--- src/rtl/drbg_out_buffer.sv ---
// drbg_out_buffer: FIFO of 128-bit DRBG blocks serialized to 32-bit words,
// with a refill FSM that requests more blocks when enough space is free.
module drbg_out_buffer #(
    parameter int DEPTH         = 4,
    parameter int REFILL_BLOCKS = 2
) (
    input  logic                       clk,
    input  logic                       rst_n,
    input  logic                       enable_i,
    input  logic                       flush_i,
    input  logic                       drbg_busy_i,
    input  logic                       drbg_done_i,
    input  logic                       drbg_valid_i,
    input  logic [127:0]               drbg_block_i,
    output logic                       drbg_generate_o,
    output logic [15:0]                drbg_num_blocks_o,
    output logic                       word_valid_o,
    input  logic                       word_ready_i,
    output logic [31:0]                word_o,
    output logic [$clog2(DEPTH+1)-1:0] level_o,
    output logic                       overflow_o
);
    localparam int AW = $clog2(DEPTH);
    localparam int LW = $clog2(DEPTH+1);

    typedef enum logic [1:0] {IDLE, REQ, WAIT} state_t;

    state_t          state_q, state_d;
    logic [127:0]    mem_q [DEPTH];
    logic [AW-1:0]   wr_ptr_q, wr_ptr_d, rd_ptr_q, rd_ptr_d;
    logic [LW-1:0]   level_q, level_d;
    logic [1:0]      idx_q, idx_d;
    logic            overflow_q, overflow_d;
    logic [127:0]    head;
    logic            fire, pop, full, push, drop, can_req;

    assign head    = mem_q[rd_ptr_q];
    assign fire    = word_valid_o && word_ready_i;
    assign pop     = fire && idx_q == 2'd3;
    assign full    = level_q == LW'(DEPTH);
    // A full FIFO still accepts a block when the head leaves in the same cycle.
    assign push    = drbg_valid_i && !flush_i && (!full || pop);
    assign drop    = drbg_valid_i && !flush_i && full && !pop;
    assign can_req = int'(level_q) <= DEPTH - REFILL_BLOCKS;

    always_comb begin
        wr_ptr_d   = flush_i ? '0 : wr_ptr_q + AW'(push);
        rd_ptr_d   = flush_i ? '0 : rd_ptr_q + AW'(pop);
        level_d    = flush_i ? '0 : level_q + LW'(push) - LW'(pop);
        idx_d      = flush_i ? '0 : idx_q + 2'(fire);
        overflow_d = overflow_q | drop;
    end

    always_ff @(posedge clk or negedge rst_n) begin
        if (!rst_n) begin
            wr_ptr_q   <= '0;
            rd_ptr_q   <= '0;
            level_q    <= '0;
            idx_q      <= '0;
            overflow_q <= 1'b0;
        end else begin
            wr_ptr_q   <= wr_ptr_d;
            rd_ptr_q   <= rd_ptr_d;
            level_q    <= level_d;
            idx_q      <= idx_d;
            overflow_q <= overflow_d;
        end
    end

    // Storage needs no reset: word_o is masked whenever the FIFO is empty.
    always_ff @(posedge clk) begin
        if (push) mem_q[wr_ptr_q] <= drbg_block_i;
    end

    always_ff @(posedge clk or negedge rst_n) begin
        if (!rst_n) state_q <= IDLE;
        else        state_q <= state_d;
    end

    always_comb begin
        state_d = state_q;
        case (state_q)
            IDLE:    state_d = (enable_i && !drbg_busy_i && can_req && !flush_i) ? REQ : IDLE;
            REQ:     state_d = WAIT;
            WAIT:    state_d = drbg_done_i ? IDLE : WAIT;
            default: state_d = IDLE;
        endcase
    end

    always_comb begin
        drbg_generate_o   = state_q == REQ;
        drbg_num_blocks_o = 16'(REFILL_BLOCKS);
        word_valid_o      = level_q != '0;
        word_o            = word_valid_o ? head[{~idx_q, 5'd0} +: 32] : '0;
        level_o           = level_q;
        overflow_o        = overflow_q;
    end
endmodule
--- config.mk ---
export PLATFORM = asap7
export DESIGN_NAME = drbg_out_buffer
export DESIGN_NICKNAME = d
export VERILOG_FILES = /design/src/rtl/drbg_out_buffer.sv
export SDC_FILE = /design/constraint.sdc
export NUM_CORES = 1
export LEC_CHECK = 0
export BUFFER_PORTS_ARGS = -buffer_cell BUFx2_ASAP7_75t_R
export CAP_MARGIN = 20
export CORE_ASPECT_RATIO = 1.5
export CORE_MARGIN = 0.75
export CORE_UTILIZATION = 50
export CORNER = TC
export CTS_BUF_LIST = BUFx8_ASAP7_75t_R
export CTS_CLUSTER_DIAMETER = 50
export DETAILED_ROUTE_END_ITERATION = 12
export HOLD_SLACK_MARGIN = 10.0
export PLACE_DENSITY = 0.8
export RECOVER_POWER = 100
export SKIP_CTS_REPAIR_TIMING = 1
export SLEW_MARGIN = 10
export SYNTH_ARGS = -nofsm -noshare
export SYNTH_HDL_FRONTEND = slang
export SYNTH_SLANG_ARGS = --single-unit
--- constraint.sdc ---
# times in ps, capacitances in fF
create_clock -name clk -period 844 [get_ports clk]
set_clock_uncertainty 10 [all_clocks]
set_input_delay 42.2 -clock clk [delete_from_list [all_inputs] [get_ports clk]]
set_output_delay 42.2 -clock clk [all_outputs]
set_load 1 [all_outputs]
==> impl_metrics.ini, run 1 <==
[die]
rows = 118
die-area_um2 = 763
dieHeight_um = 33.5
coreArea_um2 = 678
ios = 190
die_w_um = 22.8
initial_utilization_pct = 50.2

[timing]
drv_slew = 497
finalHoldViolations = 0
relSlewSlack_pct = -92.4
period_share_pct = 87.0
setup_viol = 0
worst_pin_slew_ps = 616
rsz0062_at_grt = false
fmax_mhz = 1360
fin_crit_ps = 734
setup_tns_ps = 0

[synthesis]
synth_area_um2 = 340
ys_ff_latch = 524
netlist_instances = 2613
synth_cell_types = 29
synth_area_per_cell_um2 = 0.130
ys_seq_area_share_pct = 45.2
yosysWarnings = 1

[critical_path]
slowest_delay_ps = 174
start_kind = flip-flop
crit_arrival_ps = 682
reg2reg_from = idx_q[0]
slowest_stage = BUFx2
endpoint_kind = output port
worstSetupPathType = reg2out
crit_start = rd_ptr_q[1]
cp-endpoint = word_o[29]
reg2reg_to = mem_q[1][85]
crit_chain = BUFx10 > INVx8 > BUFx2 > AO21x1 > AO22x1 > AOI221x1 > AO22x1 > BUFx2
r2r_cells = 6
ff2ff_setup_slack_ps = 128
crit_fanout = 132
required_ps = 792

[global_routing]
grt_busiest_layer = M3
m4_usage_pct = 3.83
grt.total_usage_pct = 11.8
grt_pass1_wl_mm = 11.5
grt_pass1_vias = 21059
use_m3_pct = 25.6
grt_start_max_net_pins = 161
grt_overflow = 0
grt_use_m2_pct = 24.3

[place]
io_buffers = 173
placed_cell_area_um2 = 347
gp_congestion = 0.559
dp_hpwl_mm = 5.06

[clocking]
htree_levels = 2
clockBufferDepth = 3
clk_pin_slew_ps = 16
root_buffer = BUFx8
cts.sinks = 524
clk_latency_ps = 91
cts_tree = built
cts_buffers = 57

[finish]
final_area_um2 = 400
drive_gt1_share_pct = 34.8
synthToLayoutAreaGrowth_pct = 17.6
nets = 3354
n_antenna_cell = 0

[run]
maxCapViolCount = 2

[run_status]
status = finished with violations
violations = max-capacitance violations, max-slew violations

[routing]
ant_nets = 0
drc = 0
viasPerCell = 7.30
drtIter0Drc = 578
routedWlPerCell_um = 2.33
firstDrtPassIters = 4
route.vias.total = 25516
routed_wl_mm = 8.15

[pwr]
p_leak_nw = 325
p_sw_mw = 0.790
powerDensity_nw_per_um2 = 7100
switching_share_pct = 27.8
pwr-share-clk_pct = 19.2
ir_drop_v = 0.00215
p_int_mw = 2.05
pwr-share-comb_pct = 30.5
seq_power_share_pct = 50.3

[hold_path]
min-delay-start = drbg_block_i[101]
hp-class = in2reg
worstHoldPathCells = 5
## worst max-delay path, delay by kind of cell, from the launching register on
kind / cells / cell delay (ps)
flops: 1 / 60
buf+inv: 4 / 319
compound gates: 4 / 143
## synth_stat cells, drive strengths merged
cell	n	share of area (%)
DFFASRHQN	12	1.3
AOI211	4	0.21
AOI221	32	1.9
NOR2	475	12
AOI21	2	0.069
OA21	8	0.24
TIEHI	1	0.013
AND3	5	0.13
FA	1	0.060
AO22	64	2.5
OR4	35	1.0
AO211	1	0.069
AND4	3	0.090
AND5	1	0.034
AO21	635	16
AND2	169	4.3
NAND2	142	3.6
BUF	221	5.2
DFFHQN	512	44
OR2	5	0.13
OA211	129	4.4
OR3	4	0.10
TIELO	1	0.013
INV	144	1.9
XNOR2	4	0.19
OAI21	3	0.10
## state kept, by name, summed over array words and instances, names as in the netlist
| name | count |
|---|---|
| wr_ptr_q | 2 |
| level_o | 3 |
| overflow_o | 1 |
| idx_q | 2 |
| rd_ptr_q | 2 |
| state_q | 2 |
| mem_q | 512 |
## per-stage QoR
stage                     hold WS (ps)  utilization [%]  setup WS, ps  power, mW  instances
final                             17.3             59.1           110       2.84       3497
after global routing              11.5             59.1           106       2.92       3497
after CTS                        -65.3             53.3           206       2.72       2958
after detailed placement          37.9             51.2           312       2.20       2855
after global placement            37.7             51.2           310       2.18       2855
after floorplan                   11.0                -           476       2.09       2639
## per-layer routing
metal	vias to the layer above	wire, um
M7	-	0
M6	0	0
M5	0	236
M4	213	800
M3	1644	4350
M2	13738	2760
M1	9921	-
## layout make-up
cell class              count  area (um^2)
repair buffers            740         55.2
well taps                 236         6.88
flip-flops and latches    524          154
inverters                 144         6.42
multi-input cells        1722          163
tie cells                  28         1.22
fillers                  3281          277
clock buffers              69         12.1
clock inverters            34         2.03
## power groups by stage
stage | Clock, mW | Sequential, mW | Combinational [mW]
CTS | 0.547 | 1.43 | 0.750
global placement | 0 | 1.45 | 0.733
floorplan | 0 | 1.43 | 0.664
global route | 0.571 | 1.44 | 0.906
detailed placement | 0 | 1.45 | 0.744
finish | 0.546 | 1.43 | 0.868
## cells in the final DEF, fill, tap and decap left out, drive strengths merged, types with 5 or more instances in the layout
cell       count
OA211        129
AND2         169
NAND2        142
AOI221        32
DFFASRHQN     12
BUF          809
OR4           35
OA21           8
TIEHI         13
INV          177
AO21         635
OR2            5
TIELO         15
AND3           5
NOR2         475
AO22          64
DFFHQN       512
## how the worst min path moves through the flow
stage | end | slack, ps
2_1_floorplan | idx_q[0] | 11
3_3_place_gp | overflow_o | 38
3_5_place_dp | overflow_o | 38
4_1_cts | state_q[1] | -65
5_1_grt | mem_q[0][76] | 12
6_report | mem_q[1][101] | 17
## kinds of logic (layout without fill, tap and decap cells)
| kind of cell | after synthesis | after routing | share of synthesized area, % |
|---|---|---|---|
| AND/OR/NAND/NOR | 839 | 839 | 21.7 |
| AO/OA/AOI/OAI | 878 | 878 | 25.8 |
| XOR/XNOR | 4 | 4 | 0.188 |
| buffers and inverters | 365 | 987 | 7.01 |
| flip-flops | 524 | 524 | 45.2 |
| other | 2 | 28 | 0.0257 |
| adder cells (fa/ha/maj) | 1 | 1 | 0.0599 |
Note: power is estimated with default switching activity, not from simulation.
==> run 2, diff against run 1 <==
--- a/config.mk
+++ b/config.mk
@@ -5,6 +5,7 @@
 export SDC_FILE = /design/constraint.sdc
 export NUM_CORES = 1
 export LEC_CHECK = 0
+export ABC_AREA = 1
 export BUFFER_PORTS_ARGS = -buffer_cell BUFx2_ASAP7_75t_R
 export CAP_MARGIN = 20
 export CORE_ASPECT_RATIO = 1.5
@@ -14,6 +15,7 @@
 export CTS_BUF_LIST = BUFx8_ASAP7_75t_R
 export CTS_CLUSTER_DIAMETER = 50
 export DETAILED_ROUTE_END_ITERATION = 12
+export GPL_TIMING_DRIVEN = 0
 export HOLD_SLACK_MARGIN = 10.0
 export PLACE_DENSITY = 0.8
 export RECOVER_POWER = 100
==> run 2 against run 1 <==
Compared with the run above:
- the flow now finishes without violations
- core utilization decreased by 1.2 points
- final cell count increased by 2.1%
- die area increased by 15%
- routed wire length increased by 35%
- sequential power decreased by 15%
- power decreased by 23%
- non-clock buffer count increased by 75
- critical path depth increased by 1
- worst setup slack improved by 220 ps
- cell area increased by 14%
- maximum frequency increased by 42%
- critical endpoint is now word_o[11]
- largest power group unchanged
- highest routed layer is now M7
==> impl_metrics.ini, run 2 <==
[timing]
finalHoldViolations = 0
drv_slew = 0
worst_pin_slew_ps = 102
fin_crit_ps = 515
fmax_mhz = 1940
period_share_pct = 61.1
setup_slack_ps = 329
setup_tns_ps = 0
rsz0062_at_grt = false
setup_viol = 0
relSlewSlack_pct = 68.1

[run_status]
status = finished clean

[clocking]
htree_levels = 2
clockBufferDepth = 3
cts_buffers = 55
clk_latency_ps = 92
root_buffer = BUFx8
cts.sinks = 524
cts_tree = built
clk_pin_slew_ps = 18

[routing]
viasPerCell = 8.27
wl_m2_mm = 3.36
drtIter0Drc = 501
drc = 0
routedWlPerCell_um = 3.09
dr_wl_m3_mm = 5.99
firstDrtPassIters = 6
routed_wl_mm = 11.0
wl_m4_mm = 1.13
route.vias.total = 29535
ant_nets = 0

[hold_path]
hp-class = in2reg
worstHoldPathCells = 5
min-delay-start = drbg_block_i[61]
min_to = mem_q[3][61]

[pwr]
seq_power_share_pct = 55.3
p_int_mw = 1.55
powerDensity_nw_per_um2 = 4780
switching_share_pct = 28.9
p_sw_mw = 0.629
pwr-share-comb_pct = 19.5
pwr-share-clk_pct = 25.2
p_leak_nw = 396
ir_drop_v = 0.00182

[synthesis]
ys_ff_latch = 524
synth_area_leaders = DFFHQNx1, NAND3x1, OAI21x1, AO21x1, BUFx2
ys_async_sr_fraction_pct = 2.29
yosysWarnings = 1
ys_seq_area_share_pct = 38.9
synth_most_common_cell = OAI21x1
synth_area_um2 = 396
yosys.area.top_type_share_pct = 37.7
netlist_instances = 2671
synth_ff_type = DFFHQNx1
synth.top_cells.by_count = OAI21x1, DFFHQNx1, NAND3x1
synth_area_per_cell_um2 = 0.148
synth_area_leader_cell = DFFHQNx1
synth_cell_types = 26

[finish]
drive_gt1_share_pct = 29.2
nets = 3418
final_common_cell = BUFx2
regMostFlops = mem_q
synthToLayoutAreaGrowth_pct = 15.2
n_antenna_cell = 0
largest_reg_flops = 512
layout_common_cells = BUFx2, OAI21x1, NAND3x1, DFFHQNx1, AO21x1

[critical_path]
reg2reg_to = mem_q[1][64]
crit_arrival_ps = 463
ff2ff_setup_slack_ps = 406
endpoint_kind = output port
reg2reg_from = idx_q[0]
crit_fanout = 10
worstSetupPathType = reg2out
start_kind = flip-flop
required_ps = 792
r2r_cells = 9

[global_routing]
grt_start_max_net_pins = 14
grt_overflow = 0
grt_pass1_vias = 25511
grt_pass1_wl_mm = 15.5
grt.total_usage_pct = 14.5

[place]
gp_congestion = 0.639
dp_hpwl_mm = 8.32
place_ws_ps = 443
io_buffers = 173

[die]
die_w_um = 24.5
coreArea_um2 = 787
initial_utilization_pct = 50.3
dieHeight_um = 36.0
die-area_um2 = 880
ios = 190
rows = 127

[run]
maxCapViolCount = 0
==> run 2: changes by cell type after synthesis, moves of 35 or more <==
| cell | change |
|---|---|
| OR4x1 | -35 |
| AND2x2 | -130 |
| NOR2x1 | -434 |
| OA211x2 | -128 |
| OAI21x1 | +545 |
| NAND3x1 | +512 |
| NAND2x1 | -105 |
| AO21x1 | -152 |
| AO22x1 | -64 |
| BUFx2 | +72 |
| AOI21x1 | +128 |
| INVx1 | -123 |
==> run 2: critical path: stages, from the launching register on <==
cell         delay (ps)
DFFASRHQNx1          78
INVx1                33
BUFx2                50
BUFx2                44
AO21x1               28
AO21x1               24
AOI21x1              27
NOR2x1               31
AOI21x1              22
BUFx2                25
==> run 2: area by class of cell <==
type | instances | area [um^2]
multi-input cells | 1838 | 219
tie cells | 28 | 1.22
well taps | 254 | 7.41
inverters | 19 | 0.831
clock buffers | 71 | 12.4
repair buffers | 527 | 38.4
flip-flops and latches | 524 | 154
clock inverters | 23 | 1.09
plain buffers | 288 | 21.4
fillers | 3751 | 331
==> run 2: how the worst max path moves through the flow <==
stage / from / to / slack [ps] / depth (start not counted)
after floorplan: level_o[1] / mem_q[1][107] / 530 / 7
after global placement: rd_ptr_q[0] / word_o[11] / 443 / 9
after detailed placement: rd_ptr_q[0] / word_o[11] / 443 / 9
after CTS: rd_ptr_q[0] / word_o[11] / 340 / 9
after global routing: rd_ptr_q[1] / word_o[29] / 328 / 9
final: rd_ptr_q[0] / word_o[11] / 329 / 9
==> run 2: routing by layer <==
layer / vias to the layer above / global-route usage, % / share of wire [%]
M2: 16399 / 29.2 / 30
M4: 328 / 3.09 / 10
M5: 14 / 5.10 / 4.8
M7: - / 0.319 / 0.29
M1: 10651 / - / -
M6: 6 / 0.00726 / 0.054
M3: 2137 / 32.5 / 54
==> run 2: power groups by stage <==
stage / registers [mW] / clock network, mW / logic [mW]
2_1_floorplan: 1.21 / 0 / 0.309
3_3_place_gp: 1.22 / 0 / 0.387
3_5_place_dp: 1.23 / 0 / 0.396
4_1_cts: 1.20 / 0.546 / 0.396
5_1_grt: 1.21 / 0.569 / 0.440
6_report: 1.21 / 0.549 / 0.424
==> run 2: logic make-up (layout without fill, tap and decap cells) <==
kind of cell / count (synthesis) / in the layout / share of synthesized area (%)
flops: 524 / 524 / 38.9
fa+ha+maj: 1 / 1 / 0.0516
other cells: 2 / 28 / 0.0221
buf+inv: 307 / 928 / 5.73
xor+xnor: 1 / 1 / 0.0405
compound gates: 1197 / 1197 / 31.6
simple gates: 639 / 639 / 23.7
==> run 2: through the flow <==
stage	cell area [um^2]	utilization [%]	std cells	power, mW	hold slack (ps)
6_report	456	57.9	3572	2.18	12.6
5_1_grt	456	57.9	3572	2.22	9.33
4_1_cts	430	54.7	3218	2.15	-63.5
3_5_place_dp	417	53.0	3124	1.63	38.8
3_3_place_gp	417	53.0	3124	1.61	38.5
2_1_floorplan	397	-	2697	1.52	11.0
==> run 3, diff against run 2 <==
--- a/config.mk
+++ b/config.mk
@@ -5,7 +5,7 @@
 export SDC_FILE = /design/constraint.sdc
 export NUM_CORES = 1
 export LEC_CHECK = 0
-export ABC_AREA = 1
+export ABC_AREA = 0
 export BUFFER_PORTS_ARGS = -buffer_cell BUFx2_ASAP7_75t_R
 export CAP_MARGIN = 20
 export CORE_ASPECT_RATIO = 1.5
==> constraint.sdc (replaced) <==
# times in ps, capacitances in fF
create_clock -name clk -period 535 [get_ports clk]
set_clock_uncertainty 10 [all_clocks]
set_input_delay 26.75 -clock clk [delete_from_list [all_inputs] [get_ports clk]]
set_output_delay 26.75 -clock clk [all_outputs]
set_load 1 [all_outputs]
==> run 3 against run 2 <==
Compared with the run above:
- the run now ends with negative hold slack unresolved
- non-clock buffer count up 210
- sequential share of layout area up 2.9 points
- critical path depth unchanged
- die area down 13%
- worst setup slack worse by 310 ps
==> impl_metrics.ini, run 3 (synthesis results as in run 1) <==
[timing]
fin_crit_ps = 517
rsz0062_at_grt = false
worst_pin_slew_ps = 93.4
relSlewSlack_pct = 70.8
period_share_pct = 96.6
setup_slack_ps = 18.1
drv_slew = 0
finalHoldViolations = 27
setup_tns_ps = 0
setup_viol = 0
fmax_mhz = 1930
hold_ws_ps = -45.1

[global_routing]
grt_start_max_net_pins = 16
grt_pass1_wl_mm = 13.6
grt_overflow = 0
grt.total_usage_pct = 14.5
grt_pass1_vias = 23317

[routing]
wl_m2_mm = 2.99
dr_wl_m3_mm = 5.32
firstDrtPassIters = 4
drc = 0
routed_wl_mm = 9.93
ant_nets = 0
routedWlPerCell_um = 2.63
viasPerCell = 7.40
route.vias.total = 27922
drtIter0Drc = 556
wl_m4_mm = 1.09

[finish]
final_common_cell = BUFx2
layout_common_cells = BUFx2, AO21x1, DFFHQNx1, NOR2x1, AND2x2
synthToLayoutAreaGrowth_pct = 23.1
final-seq-area_um2 = 154
nFillCells = 3478
multi_input_area_um2 = 163
regMostFlops = mem_q
drive_gt1_share_pct = 40.2
largest_reg_flops = 512
nets = 3638
n_antenna_cell = 0

[pwr]
power_mw = 4.51
pwr-share-clk_pct = 18.8
ir_drop_v = 0.00340
switching_share_pct = 28.3
seq_power_share_pct = 50.0
p_sw_mw = 1.27
pwr-share-comb_pct = 31.2
p_int_mw = 3.24
p_leak_nw = 350
powerDensity_nw_per_um2 = 10800

[run_status]
violations = negative hold slack
status = finished with violations

[clocking]
htree_levels = 2
clk_latency_ps = 93
root_buffer = BUFx8
cts.sinks = 524
clk_pin_slew_ps = 16
cts_buffers = 56
cts_tree = built
clockBufferDepth = 3

[run]
maxCapViolCount = 0

[place]
gp_congestion = 0.625
dp_hpwl_mm = 6.99
place_ws_ps = 120
io_buffers = 173

[die]
die_w_um = 22.8
coreArea_um2 = 678
initial_utilization_pct = 50.2
dieHeight_um = 33.5
rows = 118
die-area_um2 = 763
ios = 190

[critical_path]
worstSetupPathType = reg2out
start_kind = flip-flop
endpoint_kind = output port
required_ps = 498
crit_fanout = 10
crit_arrival_ps = 480

[hold_path]
hp-class = in2reg
[run 3: power groups by stage]
stage / clock (mW) / sequential, mW / combinational (mW)
2_1_floorplan: 0 / 2.26 / 1.05
3_3_place_gp: 0 / 2.28 / 1.19
3_5_place_dp: 0 / 2.29 / 1.21
4_1_cts: 0.841 / 2.25 / 1.22
5_1_grt: 0.878 / 2.28 / 1.46
6_report: 0.850 / 2.26 / 1.41
[run 3: worst paths after layout]
kind                                       start      endpoint  slack [ps]  cells after the start
worst max register to register        level_o[2]  mem_q[1][83]         137                      9
worst min register to register      mem_q[0][87]  mem_q[0][87]          54                      2
worst max-delay path                 rd_ptr_q[1]    word_o[26]          18                      9
max in group asynchronous                  rst_n   rd_ptr_q[0]         472                      7
worst min-delay path            drbg_block_i[27]  mem_q[3][27]         -45                      2
min in group asynchronous                  rst_n    level_o[0]          20                      7
[run 3: worst max-delay path: stages, from the launching register on]
cell,delay [ps]
DFFASRHQNx1,55
BUFx2,36
INVx2,21
BUFx3,38
BUFx2,49
BUFx2,47
AO21x1,27
AOI221x1,39
AO22x1,44
BUFx2,22
[run 3: layer usage]
layer	track usage (%)	share of wire, %	vias up
M1	-	-	10482
M2	27.8	30	14962
M3	32.4	54	2126
M4	4.12	11	350
M5	5.82	5.3	2
M6	0	0	0
M7	0	0	-
[run 3: cell type report]
| class | instances | share of cell area (%) |
|---|---|---|
| tap | 236 | 1.64 |
| timing repair buffer | 804 | 14.0 |
| sequential | 524 | 36.7 |
| buffer | 221 | 3.87 |
| multi-input combinational | 1722 | 38.8 |
| inverter | 144 | 1.51 |
| tie | 28 | 0.292 |
| clock inverter | 30 | 0.469 |
| clock buffer | 66 | 2.75 |
[run 3: metrics by stage]
step                cell area, um^2  util (%)  cells
floorplan                       342         -   2639
global placement                361      53.3   3048
detailed placement              361      53.3   3048
CTS                             375      55.3   3144
global route                    419      61.9   3775
finish                          419      61.9   3775
